File: config.mk
export PLATFORM = ihp-sg13g2
export DESIGN_NAME = spi_slave_regs_flat
export DESIGN_NICKNAME = d
export VERILOG_FILES = /design/src/rtl/spi_slave_regs_if.sv /design/src/rtl/spi_slave_regs.sv /design/src/flat_wrapper.sv
export SDC_FILE = /design/constraint.sdc
export NUM_CORES = 1
export LEC_CHECK = 0
export ABC_AREA = 1
export ABC_CLOCK_PERIOD_IN_PS = 1850
export BUFFER_PORTS_ARGS = -buffer_cell sg13g2_buf_1
export CAP_MARGIN = 20
export CELL_PAD_IN_SITES_DETAIL_PLACEMENT = 0
export CELL_PAD_IN_SITES_GLOBAL_PLACEMENT = 1
export CORE_MARGIN = 24
export CORE_UTILIZATION = 45
export CTS_CLUSTER_SIZE = 7
export DETAILED_ROUTE_END_ITERATION = 12
export HOLD_SLACK_MARGIN = 0.02
export PLACE_DENSITY = 0.76
export SETUP_SLACK_MARGIN = 0.3
export SLEW_MARGIN = 20
export SYNTH_ARGS = -nofsm -noshare
export SYNTH_HDL_FRONTEND = slang
export SYNTH_SLANG_ARGS = --single-unit
export TNS_END_PERCENT = 1
File: constraint.sdc
create_clock -name clk_i -period 1.85 [get_ports clk_i]
set_input_delay 0.555 -clock clk_i [delete_from_list [all_inputs] [get_ports clk_i]]
set_output_delay 0.555 -clock clk_i [all_outputs]
set_load 0.03 [all_outputs]
File: src/rtl/spi_slave_regs_if.sv
// SPI pin, local-update and write-report signals of spi_slave_regs, with the
// slave view for the responder and the master view for whatever drives it.
interface spi_slave_regs_if;
  logic       spi_sclk_i;
  logic       spi_cs_n_i;
  logic       spi_sdi_i;
  logic       spi_sdo_o;
  logic       spi_sdo_oe_o;
  logic       upd_i;
  logic [2:0] upd_addr_i;
  logic [7:0] upd_data_i;
  logic       wr_stb_o;
  logic [5:0] wr_addr_o;
  logic [7:0] wr_data_o;
  logic       frame_err_o;

  modport slave (
    input  spi_sclk_i, spi_cs_n_i, spi_sdi_i, upd_i, upd_addr_i, upd_data_i,
    output spi_sdo_o, spi_sdo_oe_o, wr_stb_o, wr_addr_o, wr_data_o, frame_err_o
  );

  modport master (
    output spi_sclk_i, spi_cs_n_i, spi_sdi_i, upd_i, upd_addr_i, upd_data_i,
    input  spi_sdo_o, spi_sdo_oe_o, wr_stb_o, wr_addr_o, wr_data_o, frame_err_o
  );
endinterface

File: src/rtl/spi_slave_regs.sv
// Mode-3 SPI responder over an 8-byte register file, pins oversampled on clk_i (strobes 3 cycles after pins,
// commit 4); no backpressure, the SPI master sets the pace. SPI_SLAVE_AUTOINC_EN enables burst access.
module spi_slave_regs #(
  parameter logic [7:0] DEVID = 8'hE5
) (
  input  logic             clk_i,
  input  logic             rst_n_i,
  spi_slave_regs_if.slave  bus
);

  typedef enum logic [1:0] {S_IDLE, S_CMD, S_DATA, S_DONE} state_t;

  state_t      state_q, state_d;
  logic [2:0]  sclk_sr, cs_sr;
  logic [1:0]  sdi_sr;
  logic [2:0]  bit_cnt;
  logic [7:0]  shift_q, tx_q, pend_data;
  logic [5:0]  addr_q, pend_addr, wr_addr_q;
  logic [7:0]  wr_data_q;
  logic        rw_q, sdo_q, more_q, commit_q, wr_stb_q, frame_err_q;
  logic [7:0]  regs_q [0:7];
  logic        cmd_done, byte_done, abort;

  wire sclk_rise = sclk_sr[1] & ~sclk_sr[2];
  wire sclk_fall = ~sclk_sr[1] & sclk_sr[2];
  wire cs_fall   = ~cs_sr[1] & cs_sr[2];
  wire cs_rise   = cs_sr[1] & ~cs_sr[2];
  wire sdi_s     = sdi_sr[1];
  wire [7:0] rx_byte = {shift_q[6:0], sdi_s};
  wire in_frame  = (state_q == S_CMD) || (state_q == S_DATA);
  wire shift_en  = in_frame && sclk_rise && !cs_rise;
  wire rd_phase  = (state_q == S_DATA) && rw_q;
  wire tx_en     = rd_phase && sclk_fall && !cs_rise;

  function automatic logic [7:0] rd_byte(input logic [5:0] a);
    if (a == 6'd0)             return DEVID;
    else if (a[5:3] == 3'd0)   return regs_q[a[2:0]];
    else                       return 8'h00;
  endfunction

  // Idle levels: SCLK high (mode 3), CS_N deasserted.
  always_ff @(posedge clk_i or negedge rst_n_i) begin
    if (!rst_n_i) begin
      sclk_sr <= 3'b111;
      cs_sr   <= 3'b111;
      sdi_sr  <= 2'b00;
    end else begin
      sclk_sr <= {sclk_sr[1:0], bus.spi_sclk_i};
      cs_sr   <= {cs_sr[1:0], bus.spi_cs_n_i};
      sdi_sr  <= {sdi_sr[0], bus.spi_sdi_i};
    end
  end

  always_ff @(posedge clk_i or negedge rst_n_i) begin
    if (!rst_n_i) state_q <= S_IDLE;
    else          state_q <= state_d;
  end

  always_comb begin
    state_d   = state_q;
    cmd_done  = 1'b0;
    byte_done = 1'b0;
    abort     = 1'b0;
    unique case (state_q)
      S_IDLE: if (cs_fall) state_d = S_CMD;
      S_CMD: begin
        if (cs_rise) begin
          state_d = S_IDLE;
          abort   = 1'b1;
        end else if (sclk_rise && bit_cnt == 3'd7) begin
          state_d  = S_DATA;
          cmd_done = 1'b1;
        end
      end
      S_DATA: begin
        if (cs_rise) begin
          state_d = S_IDLE;
          // Clean end only on a byte boundary after at least one data byte.
          abort   = !(more_q && bit_cnt == 3'd0);
        end else if (sclk_rise && bit_cnt == 3'd7) begin
          byte_done = 1'b1;
`ifndef SPI_SLAVE_AUTOINC_EN
          state_d   = S_DONE;
`endif
        end
      end
      S_DONE: if (cs_sr[1]) state_d = S_IDLE;
      default: state_d = S_IDLE;
    endcase
  end

  always_ff @(posedge clk_i or negedge rst_n_i) begin
    if (!rst_n_i) begin
      bit_cnt     <= 3'd0;
      shift_q     <= 8'h00;
      tx_q        <= 8'h00;
      rw_q        <= 1'b0;
      addr_q      <= 6'd0;
      sdo_q       <= 1'b0;
      more_q      <= 1'b0;
      commit_q    <= 1'b0;
      pend_addr   <= 6'd0;
      pend_data   <= 8'h00;
      wr_stb_q    <= 1'b0;
      wr_addr_q   <= 6'd0;
      wr_data_q   <= 8'h00;
      frame_err_q <= 1'b0;
    end else begin
      commit_q    <= 1'b0;
      frame_err_q <= abort;
      wr_stb_q    <= commit_q;
      if (commit_q) begin
        wr_addr_q <= pend_addr;
        wr_data_q <= pend_data;
      end
      if (state_q == S_IDLE && cs_fall) begin
        bit_cnt <= 3'd0;
        more_q  <= 1'b0;
      end
      if (shift_en) begin
        shift_q <= rx_byte;
        bit_cnt <= bit_cnt + 3'd1;
      end
      if (cmd_done) begin
        rw_q   <= rx_byte[7];
        addr_q <= rx_byte[5:0];
        tx_q   <= rd_byte(rx_byte[5:0]);
        sdo_q  <= 1'b0;
      end
      if (tx_en) begin
        sdo_q <= tx_q[7];
        tx_q  <= {tx_q[6:0], 1'b0};
      end
      if (byte_done) begin
        more_q    <= 1'b1;
        commit_q  <= ~rw_q;
        pend_addr <= addr_q;
        pend_data <= rx_byte;
`ifdef SPI_SLAVE_AUTOINC_EN
        addr_q    <= addr_q + 6'd1;
        tx_q      <= rd_byte(addr_q + 6'd1);
`endif
      end
    end
  end

  // The SPI commit is applied last so it overrides a same-address local write.
  always_ff @(posedge clk_i or negedge rst_n_i) begin
    if (!rst_n_i) begin
      for (int i = 0; i < 8; i++) regs_q[i] <= 8'h00;
    end else begin
      if (bus.upd_i && bus.upd_addr_i != 3'd0)
        regs_q[bus.upd_addr_i] <= bus.upd_data_i;
      if (commit_q && pend_addr[5:3] == 3'd0 && pend_addr[2:0] != 3'd0)
        regs_q[pend_addr[2:0]] <= pend_data;
    end
  end

  assign bus.spi_sdo_o    = rd_phase & sdo_q;
  assign bus.spi_sdo_oe_o = rd_phase;
  assign bus.wr_stb_o     = wr_stb_q;
  assign bus.wr_addr_o    = wr_addr_q;
  assign bus.wr_data_o    = wr_data_q;
  assign bus.frame_err_o  = frame_err_q;

endmodule
File: src/flat_wrapper.sv
// flat-port wrapper written by rule: the top's interface ports become plain ports
module spi_slave_regs_flat 
#(
  parameter logic [7:0] DEVID = 8'hE5
)
  (clk_i, rst_n_i, bus_spi_sclk_i, bus_spi_cs_n_i, bus_spi_sdi_i, bus_upd_i, bus_upd_addr_i, bus_upd_data_i, bus_spi_sdo_o, bus_spi_sdo_oe_o, bus_wr_stb_o, bus_wr_addr_o, bus_wr_data_o, bus_frame_err_o);
  spi_slave_regs_if bus_i ();
  input  logic clk_i;
  input  logic rst_n_i;
  input wire logic [$bits(bus_i.spi_sclk_i)-1:0] bus_spi_sclk_i;
  input wire logic [$bits(bus_i.spi_cs_n_i)-1:0] bus_spi_cs_n_i;
  input wire logic [$bits(bus_i.spi_sdi_i)-1:0] bus_spi_sdi_i;
  input wire logic [$bits(bus_i.upd_i)-1:0] bus_upd_i;
  input wire logic [$bits(bus_i.upd_addr_i)-1:0] bus_upd_addr_i;
  input wire logic [$bits(bus_i.upd_data_i)-1:0] bus_upd_data_i;
  output wire logic [$bits(bus_i.spi_sdo_o)-1:0] bus_spi_sdo_o;
  output wire logic [$bits(bus_i.spi_sdo_oe_o)-1:0] bus_spi_sdo_oe_o;
  output wire logic [$bits(bus_i.wr_stb_o)-1:0] bus_wr_stb_o;
  output wire logic [$bits(bus_i.wr_addr_o)-1:0] bus_wr_addr_o;
  output wire logic [$bits(bus_i.wr_data_o)-1:0] bus_wr_data_o;
  output wire logic [$bits(bus_i.frame_err_o)-1:0] bus_frame_err_o;
  assign bus_i.spi_sclk_i = bus_spi_sclk_i;
  assign bus_i.spi_cs_n_i = bus_spi_cs_n_i;
  assign bus_i.spi_sdi_i = bus_spi_sdi_i;
  assign bus_i.upd_i = bus_upd_i;
  assign bus_i.upd_addr_i = bus_upd_addr_i;
  assign bus_i.upd_data_i = bus_upd_data_i;
  assign bus_spi_sdo_o = bus_i.spi_sdo_o;
  assign bus_spi_sdo_oe_o = bus_i.spi_sdo_oe_o;
  assign bus_wr_stb_o = bus_i.wr_stb_o;
  assign bus_wr_addr_o = bus_i.wr_addr_o;
  assign bus_wr_data_o = bus_i.wr_data_o;
  assign bus_frame_err_o = bus_i.frame_err_o;
  spi_slave_regs #(.DEVID(DEVID)) u_core (.clk_i(clk_i), .rst_n_i(rst_n_i), .bus(bus_i));
endmodule
==> results by group, run 1 <==
Status
  • Run status: finished with violations
  • Failing checks: fanout limit

Clock tree
  • H-tree depth: 5
  • Clk sinks: around 120
  • Clk buf depth: 3
  • Root Buffer Master: buf_8
  • Cts hold-fix bufs: 0
  • TritonCTS clock tree: built
  • Total CTS buffers: 49
  • CTS clock-pin slew for the worst setup and hold paths: about 0.02 ns
  • Worst skew pair latency: approximately 0.36 ns

Global routing
  • Total congestion overflow: 0
  • Tot GR Track Use: 0.0816
  • Metal4 Resource Use GR: 0.00571
  • Largest net degree at the start of global routing: 17
  • Metal2 Usage GRT: 0.193
  • First-pass GRT wire length: 42000 um
  • Initial antenna violation count: 0
  • Gr busiest metal: Metal2
  • Metal3 usage: 0.135
  • Vias in the first global route: between 6k and 7k

Timing
  • Minimum clock period: between 1 and 1.5 ns
  • Fin. max-slew vios: 0
  • Number of max-fanout violations in the final report: 1
  • Fin crit share: 0.809
  • Clk_skew: roughly 0.006 ns
  • Number of failing hold endpoints at the final stage: 0
  • RSZ-0062 raised after global routing: true
  • # setup viols final: 0
  • Slew HR: 0.852
  • Worst-Margin Slew: ~0.37 ns
  • Peak Freq: ~670 MHz
  • Setup TNS: 0 ns

Logic synthesis
  • Mapped Area: 12500 um2
  • Area share of the leading cell type in the synthesized netlist: 0.487
  • Cell variety after synth: 25
  • Avg Cell Area, Syn: about 14 um2
  • Syn_nets: 919
  • Cell count after synthesis: 902
  • Number of synthesized register bits: 124
  • Yosys Warn Count: 1
  • Register area share after synthesis: 0.487
  • Synth area leader: dfrbpq_1
  • Area contributors post-synth: dfrbpq_1 (49%), nand2_1 (14%), nor2_1 (9.1%)
  • Synth Flop Type: dfrbpq_1

Routing
  • DRC: 0
  • Vias/cell: 6.02
  • Detail Route Antenna Nets: 0
  • DRT Pass-1 Iters: 5
  • First DRT Iteration DRCs: just over 400
  • Total number of vias: 6178
  • Avg WL per Cell: 27.0 um
  • Routed wire length: about 28000 um

Die
  • Core Box Area: about 27000 um2
  • Die Height: around 210 um
  • Starting Density: 0.462
  • Top Ports: 35
  • Row count: 43
  • DIE WIDTH: about 210 um
  • Die area: roughly 46000 um2
  • Tap cells: 0

Cells and area
  • Finished Cell Area: between 10000 and 15000 um2
  • # diodes: 0
  • Most frequent cells in the layout: nand2_1 (239), nor2_1 (156), dfrbpq_1 (124), buf_1 (120), nand3_1 (66)
  • Layout area overhead: 15.4%
  • Layout fillers: 1570
  • Most common cell after layout, fill and taps aside: nand2_1
  • Nets: between 1k and 1.5k
  • Share of post-route cells with drive strength above 1: 0.101

Worst setup path
  • Worst R2R Start: u_core.commit_q
  • Worst-path fanout max: 4
  • Reg2Reg Depth: 9
  • Setup CP Type: flip-flop to output pin
  • Required time worst endpoint: 1.29 ns
  • Worst Path Arrival: ~0.94 ns
  • Critical Path End Type: output pin
  • Reg2reg end: u_core.regs_q[5]
  • Worst setup SP type: flip-flop
  • Worst Setup SP: u_core.rw_q
  • Reg2Reg Setup Slack: approximately 0.45 ns
  • Critical Path Sink: bus_spi_sdo_o

Power and ir drop
  • P_leak: between 0.8 and 0.9 uW
  • Max VDD drop: roughly 17 mV
  • Power per cell area: just over 600 nW/um2

Place
  • Input/output buffers: 34
  • Final weighted congestion in routability-driven placement: around 0.5
  • Placed Area: about 13000 um2
  • Post-DP HPWL: 20400 um

Worst hold path
  • Min-delay worst type: flip-flop to flip-flop

Job
  • Max_cap viols: 0
## cells by family (layout without fill, tap and decap cells)
logic type,after synthesis,after routing,share of synthesized area
compound gates,43,43,0.0316
simple gates,609,609,0.396
flops,124,124,0.487
mux,9,9,0.0131
buf+inv,117,241,0.0726
## critical path, cell delays in order, from the launching register on
cell and delay, ns:
dfrbpq_1 0.23, nor2b_2 0.14, and2_1 0.12, buf_8 0.09
## layer usage
metal   vias up  share of wire  routed length [um]
Metal3      178           0.46               12800
Metal5        -         0.0014                  40
Metal2     2818           0.49               13500
Metal1     3178              -                   -
Metal4        4          0.049                1360
## cells in the mapped netlist, types with 2 or more instances
master,count
nand3_1,66
inv_1,60
buf_4,7
buf_8,4
dfrbpq_1,124
buf_1,18
nand4_1,25
o21ai_1,27
mux2_1,9
nor2b_2,4
a21oi_1,15
nand2b_1,23
nand2_2,34
inv_2,2
nand2_1,240
nor2_2,5
nor2_1,157
nor3_1,14
nor2b_1,38
buf_2,25
## report_power, final
group,internal [uW],switching (uW)
registers,4110,196
logic,370,635
clock network,2560,1050
## registers in the layout, indices dropped and copies added, names as in the netlist, 2 cells and up
signal and flops:
u_core.regs_q 56, u_core.bus.wr_data_o 8, u_core.pend_data 8, u_core.tx_q 8
u_core.shift_q 7, u_core.addr_q 6, u_core.bus.wr_addr_o 6, u_core.pend_addr 6
u_core.bit_cnt 3, u_core.cs_sr 3, u_core.sclk_sr 3, u_core.sdi_sr 2
u_core.state_q 2
## layout make-up
| type | instances | area, um2 | share of cell area |
|---|---|---|---|
| clock buffers | 49 | 1500 | 0.105 |
| clock inverters | 4 | 21.8 | 0.00151 |
| flip-flops and latches | 124 | 6070 | 0.422 |
| multi-input cells | 661 | 5500 | 0.382 |
| repair buffers | 125 | 936 | 0.0650 |
| inverters | 63 | 352 | 0.0245 |
## per-stage QoR
stage               utilization  setup WS [ns]  total power [uW]  hold slack (ns)  std cells
finish                    0.533          0.353              8930            0.194       1026
global route              0.533          0.273              9270            0.203       1026
CTS                       0.532          0.304              8950            0.196       1024
detailed placement        0.475          0.303              5320            0.187        971
global placement          0.475          0.346              5290            0.189        971
floorplan                     -          0.552              4960            0.184        902
## worst min path at each step
stage | startpoint | to | slack (ns) | depth (start not counted)
after global routing | u_core.sclk_sr[0] | u_core.sclk_sr[1] | 0.20 | 0
after CTS | u_core.sdi_sr[0] | u_core.sdi_sr[1] | 0.20 | 0
after detailed placement | u_core.sclk_sr[0] | u_core.sclk_sr[1] | 0.19 | 0
after global placement | u_core.sclk_sr[0] | u_core.sclk_sr[1] | 0.19 | 0
after floorplan | u_core.cs_sr[0] | u_core.cs_sr[1] | 0.18 | 0
final | u_core.sdi_sr[0] | u_core.sdi_sr[1] | 0.19 | 0
## what timing repair did
action,CTS,global route
endpoints found under the setup margin,1,8
gates resized for setup,4,2
setup buffers,0,2
pin swaps,0,1
No activity file was read; power rests on OpenSTA's default activity.
==> run 2, diff against run 1 <==
- ABC_AREA: 1 -> 0
- ABC_CLOCK_PERIOD_IN_PS: 1850 -> 1300
- PLACE_DENSITY: 0.76 -> 0.74
- clock period: 1.85 -> 1.3 ns (I/O delays scaled with it)
==> run 2 against run 1 <==
The run ends with fanout limit, setup timing unresolved. Register-to-register slack lost 0.40 ns. Die area shrank 8.4%. Sequential share of layout area rose by 1.8 points. Critical endpoint unchanged.
==> results by group, run 2 <==
Status
  • Run status: finished with violations
  • Failing checks: fanout limit, setup timing

Worst setup path
  • Required time worst endpoint: 0.91 ns (-0.38 ns)
  • Worst Path Arrival: 0.97 ns (+0.03 ns)
  • Critical Path End Type: output pin
  • Worst-path fanout max: 3 (-1)
  • Setup CP Type: flip-flop to output pin
  • Worst setup SP type: flip-flop

Logic synthesis
  • Synth area leader: dfrbpq_1
  • Synth Flop Type: dfrbpq_1
  • Area contributors post-synth: dfrbpq_1 (55%), mux2_1 (27%), o21ai_1 (2.7%)
  • Register area share after synthesis: 0.546 (+0.0587)
  • Largest family of logic cells by synthesized area: multiplexers
  • Number of synthesized register bits: 124 (unchanged)
  • Area share of the leading cell type in the synthesized netlist: 0.546 (+0.0587)
  • Compound-Gate Fraction of Synth Area: 0.0570 (+0.0254)
  • Avg Cell Area, Syn: 22.1 um2 (+60%)
  • Cell count after synthesis: 503 (-44%)
  • Most frequent cell after synthesis: mux2_1
  • Xor-xnor portion of the synthesized cell area: 0.00130 (+0.00130)
  • Yosys Warn Count: 1 (unchanged)
  • Syn_nets: 520 (-43%)
  • Post-synthesis mux area share: 0.269 (+0.256)
  • Post-synth top cells: mux2_1 (163), dfrbpq_1 (124), o21ai_1 (33)
  • Simple-Gate Fraction of Synth Area: 0.0743 (-0.321)
  • Cell variety after synth: 32 (+28%)
  • Mapped Area: 11100 um2 (-11%)

Die
  • Top Ports: 35 (unchanged)
  • Die area: 42100 um2 (-8.4%)
  • Starting Density: 0.469 (+0.00702)
  • Die Height: 205 um (-4.3%)
  • DIE WIDTH: 205 um (-4.3%)
  • Core Box Area: 23700 um2 (-12%)
  • Row count: 40 (-7.0%)
  • Tap cells: 0 (unchanged)

Routing
  • Total number of vias: 4051 (-34%)
  • DRC: 0 (unchanged)
  • Vias/cell: 6.58 (+9.2%)
  • First DRT Iteration DRCs: 208 (-49%)
  • DRT Pass-1 Iters: 4 (-1)
  • Routed wire length: 20400 um (-26%)
  • Detail Route Antenna Nets: 0 (unchanged)
  • Avg WL per Cell: 33.0 um (+23%)

Global routing
  • Metal2 Usage GRT: 0.163 (-0.0302)
  • Vias in the first global route: 4472 (-28%)
  • First-pass GRT wire length: 31800 um (-24%)
  • Largest net degree at the start of global routing: 17 (unchanged)
  • Metal3 usage: 0.110 (-0.0243)
  • Total congestion overflow: 0 (unchanged)
  • Metal4 Resource Use GR: 0.000732 (-0.00498)
  • Gr busiest metal: Metal2
  • Initial antenna violation count: 0 (unchanged)
  • Tot GR Track Use: 0.0670 (-0.0145)

Power and ir drop
  • Design Power: 12400 uW (+39%)
  • P_leak: 0.751 uW (-13%)
  • Power per cell area: 891 nW/um2 (+44%)
  • Max VDD drop: 9.98 mV (-40%)
  • Share of power burned in registers: 0.484 (about the same)
  • Psw: 2210 uW (+18%)
  • Internal Power: 10200 uW (+44%)
  • Comb power frac: 0.103 (-0.010)
  • Sw frac: 0.178 (-0.0320)
  • Clock group share of total power: 0.413 (+0.008)

Timing
  • Number of max-fanout violations in the final report: 1 (unchanged)
  • Number of failing hold endpoints at the final stage: 0 (unchanged)
  • Clk_skew: 0.00759 ns (+0.00174 ns)
  • Fin crit share: 1.04
  • Fin. max-slew vios: 0 (unchanged)
  • # setup viols final: 2 (+2)
  • Setup slack after layout: -0.0560 ns (-0.409 ns)
  • Minimum clock period: roughly 1.4 ns
  • Setup TNS: -0.0749 ns (-0.0749 ns)
  • RSZ-0062 raised after global routing: true
  • Peak Freq: around 740 MHz
  • Worst-Margin Slew: 0.368 ns (-0.00190 ns)
  • Slew HR: 0.853 (about the same)

Clock tree
  • CTS clock-pin slew for the worst setup and hold paths: 0.02 ns (about the same)
  • Worst skew pair latency: 0.37 ns (about the same)
  • TritonCTS clock tree: built
  • Clk sinks: 124 (unchanged)
  • Root Buffer Master: buf_8
  • Cts hold-fix bufs: 0 (unchanged)
  • Clk buf depth: 3 (unchanged)
  • H-tree depth: 5 (unchanged)
  • Total CTS buffers: 49 (unchanged)

Place
  • Final weighted congestion in routability-driven placement: 0.497 (-2.5%)
  • Post-DP HPWL: 14300 um (-30%)
  • Placed Area: 11800 um2 (-8.2%)
  • Input/output buffers: 34 (unchanged)

Cells and area
  • Max reg flops: 56 (unchanged)
  • Most common cell after layout, fill and taps aside: mux2_1
  • # diodes: 0 (unchanged)
  • Finished Cell Area: 13900 um2 (-3.5%)
  • Layout area overhead: 24.7%
  • Biggest register: u_core.regs_q
  • Most frequent cells in the layout: mux2_1 (163), dfrbpq_1 (104), buf_8 (77), buf_1 (51), o21ai_1 (33)
  • Nets: 631 (-39%)
  • Layout fillers: 1144 (-27%)
  • Share of post-route cells with drive strength above 1: 0.237 (+0.136)

Worst hold path
  • Min-delay worst type: primary input to flip-flop

Job
  • Max_cap viols: 0 (unchanged)
## run 2: kinds of logic (layout without fill, tap and decap cells)
logic type	Yosys count	after routing
flip-flops	124	124
buffers and inverters	63	176
XOR/XNOR	1	1
AO/OA/AOI/OAI	63	63
multiplexers	164	164
AND/OR/NAND/NOR	88	88
## run 2: critical path: stages, from the launching register on
cell and delay [ns]:
dfrbpq_2 0.18, nor2b_2 0.11, and2_2 0.12, and2_2 0.11, buf_8 0.08
## run 2: metrics by stage
stage                     utilization  std cells  setup slack, ns  hold slack, ns
after floorplan                     -        503            0.217           0.184
after global placement          0.496        560           0.0402           0.185
after detailed placement        0.496        560          -0.0123           0.184
after CTS                       0.585        616          -0.0744          0.0929
after global routing            0.585        616           -0.125          0.0836
final                           0.585        616          -0.0560           0.107
## run 2: routing by layer
| metal | vias to the layer above | wire length, um |
|---|---|---|
| Metal5 | - | 26 |
| Metal4 | 3 | 397 |
| Metal3 | 56 | 9230 |
| Metal2 | 1877 | 10700 |
| Metal1 | 2115 | - |
## run 2: final timing paths
check | depth (start not counted) | startpoint | endpoint | slack (ns)
worst max-delay path | 4 | u_core.state_q[1] | bus_spi_sdo_o | -0.06
worst min-delay path | 1 | bus_spi_sdi_i | u_core.sdi_sr[0] | 0.11
worst max register to register | 5 | u_core.state_q[0] | u_core.tx_q[4] | 0.05
worst min register to register | 0 | u_core.sdi_sr[0] | u_core.sdi_sr[1] | 0.19
max in group asynchronous | 3 | rst_n_i | u_core.addr_q[5] | 0.55
min in group asynchronous | 1 | rst_n_i | u_core.regs_q[1] | 0.52
## run 2: repair_timing
item | CTS | global route
resized for setup | 100 | 3
setup buffers | 3 | 0
endpoints found under the setup margin | 113 | 123
pin swaps | 20 | 11
## run 2: layout make-up
class | instances | area, um2 | share of cell area
Clock buffer | 49 | 1500 | 0.108
Multi-Input combinational cell | 316 | 4500 | 0.324
Sequential cell | 124 | 6110 | 0.440
Timing Repair Buffer | 112 | 1690 | 0.122
Clock inverter | 4 | 21.8 | 0.00157
Inverter | 11 | 61.7 | 0.00444
## run 2: power by group through the flow
stage | Sequential, uW | Clock [uW] | Combinational (uW)
final | 5990 | 5110 | 1270
after CTS | 5990 | 5140 | 1270
after detailed placement | 6030 | 0 | 1250
after floorplan | 5940 | 0 | 928
after global placement | 6010 | 0 | 1230
after global routing | 6030 | 5360 | 1390
==> run 3, diff against run 2 <==
- BUFFER_PORTS_ARGS: -buffer_cell sg13g2_buf_1 -> unset
- DONT_BUFFER_PORTS: unset -> 1
- PLACE_DENSITY: 0.74 -> 0.72
==> run 3 against run 2 <==
The run still ends with fanout limit, setup timing unresolved. Core utilization decreased by 3.8 points. Critical path depth decreased by 1. Wire length decreased by 2.4%. Register-to-register slack improved by 0.04 ns. Die area unchanged. Sequential share of layout area increased by 3.1 points. Maximum frequency increased by 3.1%. Sequential cell count unchanged. Critical endpoint unchanged. Largest cell class unchanged.
==> results by group, run 3 (synthesized netlist as in run 2, its figures left out) <==
Timing
  • Clk_skew: 0.0147 ns (+0.00710 ns)
  • Peak Freq: 760 MHz (+3.1%)
  • Fin. max-slew vios: 0 (unchanged)
  • Slew HR: 0.905 (+0.0515)
  • Minimum clock period: 1.32 ns (-0.0409 ns)
  • Number of failing hold endpoints at the final stage: 0 (unchanged)
  • Setup slack after layout: -0.0151 ns (+0.0409 ns)
  • Setup TNS: -0.0151 ns (+0.0597 ns)
  • # setup viols final: 1 (-1)
  • Worst-Margin Slew: 0.239 ns (-0.129 ns)
  • Fin crit share: 1.01 (-0.0314)
  • Number of max-fanout violations in the final report: 1 (unchanged)
  • RSZ-0062 raised after global routing: true

Worst setup path
  • Required time worst endpoint: 0.91 ns (about the same)
  • Critical Path Sink: bus_spi_sdo_o
  • Stages on worst setup path: 3 (-1)
  • Reg2Reg Depth: 8 (+3)
  • CP dominant cell by count: and2_2
  • Reg2reg end: u_core.tx_q[3]
  • Worst setup SP type: flip-flop
  • Critical path's slowest cell: dfrbpq_2
  • Worst-path fanout max: 3 (unchanged)
  • Worst stage delay on the critical path: 0.18 ns (about the same)
  • Setup CP Type: flip-flop to output pin
  • Worst R2R Start: u_core.state_q[1]
  • Worst Setup SP: u_core.state_q[1]
  • Critical Path End Type: output pin
  • Worst Path Arrival: 0.93 ns (-0.04 ns)
  • CP delay by family, top: simple AND/OR/NAND/NOR gates
  • Critical-path cell list: nor2b_2 -> and2_2 -> and2_2
  • Reg2Reg Setup Slack: 0.09 ns (+0.04 ns)
  • WP buf/inv: 0 (-1)

Clock tree
  • Clk sinks: 124 (unchanged)
  • Total CTS buffers: 49 (unchanged)
  • TritonCTS clock tree: built
  • CTS clock-pin slew for the worst setup and hold paths: 0.02 ns (about the same)
  • Worst skew pair latency: 0.37 ns (about the same)
  • Root Buffer Master: buf_8
  • H-tree depth: 5 (unchanged)
  • Clk buf depth: 3 (unchanged)

Job
  • Max_cap viols: 0 (unchanged)

Global routing
  • Largest net degree at the start of global routing: 125 (+108)
  • First-pass GRT wire length: 30200 um (-4.9%)
  • Initial antenna violation count: 0 (unchanged)
  • Tot GR Track Use: 0.0641 (-0.00290)
  • Vias in the first global route: 4080 (-8.8%)
  • Total congestion overflow: 0 (unchanged)

Worst hold path
  • Min-delay worst type: primary input to flip-flop
  • Worst hold path depth: 0 (-1)

Cells and area
  • Layout area overhead: 16.5%
  • Most frequent cells in the layout: mux2_1 (163), dfrbpq_1 (102), buf_8 (50), o21ai_1 (33)
  • Most common cell after layout, fill and taps aside: mux2_1
  • Finished Cell Area: 13000 um2 (-6.6%)
  • Biggest register: u_core.regs_q
  • Layout fillers: 1210 (+5.8%)
  • # diodes: 0 (unchanged)
  • Register area: 6110 um2 (about the same)
  • Max reg flops: 56 (unchanged)
  • Nets: 577 (-8.6%)
  • Share of post-route cells with drive strength above 1: 0.217 (-0.0199)
  • Multi-input gate area: 4500 um2 (unchanged)

Routing
  • Total number of vias: 3864 (-4.6%)
  • Detail Route Antenna Nets: 0 (unchanged)
  • DRT Pass-1 Iters: 4 (unchanged)
  • Vias/cell: 6.88 (+4.5%)
  • DRC: 0 (unchanged)
  • Avg WL per Cell: 35.4 um (+7.0%)
  • Routed wire length: 19900 um (-2.4%)
  • First DRT Iteration DRCs: 188 (-9.6%)

Power and ir drop
  • Design Power: 12300 uW (-0.92%)
  • Max VDD drop: 13.8 mV (+39%)
  • P_leak: 0.787 uW (+4.8%)
  • Power per cell area: 945 nW/um2 (+6.0%)

Die
  • Die Height: 205 um (unchanged)
  • Top Ports: 35 (unchanged)
  • Core Box Area: 23700 um2 (unchanged)
  • DIE WIDTH: 205 um (unchanged)
  • Row count: 40 (unchanged)
  • Tap cells: 0 (unchanged)
  • Starting Density: 0.469 (unchanged)
  • Die area: 42100 um2 (unchanged)

Place
  • Post-DP HPWL: 13000 um (-9.1%)
  • Placed Area: 11100 um2 (-5.6%)
  • Input/output buffers: 0 (-100%)
  • Final weighted congestion in routability-driven placement: 0.492 (-1.1%)

Status
  • Failing checks: fanout limit, setup timing
  • Run status: finished with violations
[run 3: cell types whose count changed in the layout (fill, tap and decap cells not counted), sizes merged]
cell / previous run / this run
dlygate4sd3: 0 / 1
buf: 161 / 106
[run 3: area by class of cell]
class	instances	share of cell area
inverter	11	0.00475
multi-input combinational	316	0.347
timing repair buffer	58	0.0596
clock buffer	49	0.116
clock inverter	4	0.00168
sequential	124	0.471
[run 3: report_power, final]
| part | internal (uW) | switching [uW] |
|---|---|---|
| logic | 692 | 464 |
| clock network | 3650 | 1460 |
| registers | 5790 | 207 |
| total | 10100 | 2130 |
[run 3: worst min path at each step]
stage                            from                 to
floorplan             u_core.cs_sr[0]    u_core.cs_sr[1]
global placement    u_core.sclk_sr[0]  u_core.sclk_sr[1]
detailed placement  u_core.sclk_sr[0]  u_core.sclk_sr[1]
CTS                     bus_spi_sdi_i   u_core.sdi_sr[0]
global route            bus_spi_sdi_i   u_core.sdi_sr[0]
finish                  bus_spi_sdi_i   u_core.sdi_sr[0]
[run 3: stage by stage]
step | setup slack (ns) | hold WS [ns] | util | std cells
after CTS | -0.0365 | 0.0368 | 0.541 | 557
after detailed placement | 0.0972 | 0.184 | 0.469 | 501
after global routing | -0.0935 | 0.0488 | 0.547 | 562
after global placement | 0.151 | 0.187 | 0.469 | 501
after floorplan | 0.217 | 0.184 | - | 503
final | -0.0151 | 0.0571 | 0.547 | 562
[run 3: timing repair]
item,in CTS,in global routing
setup buffers,3,4
hold buffers,0,1
hold endpoints to repair,0,1
setup endpoints to repair,115,123
pin swaps,15,22
resized for setup,46,12
[run 3: layer usage]
layer   track usage  routed length, um  up-vias
Metal1            -                  -     1995
Metal2        0.151              10200     1817
Metal3        0.109               9310       50
Metal4     0.000837                300        2
Metal5            0                 96        -
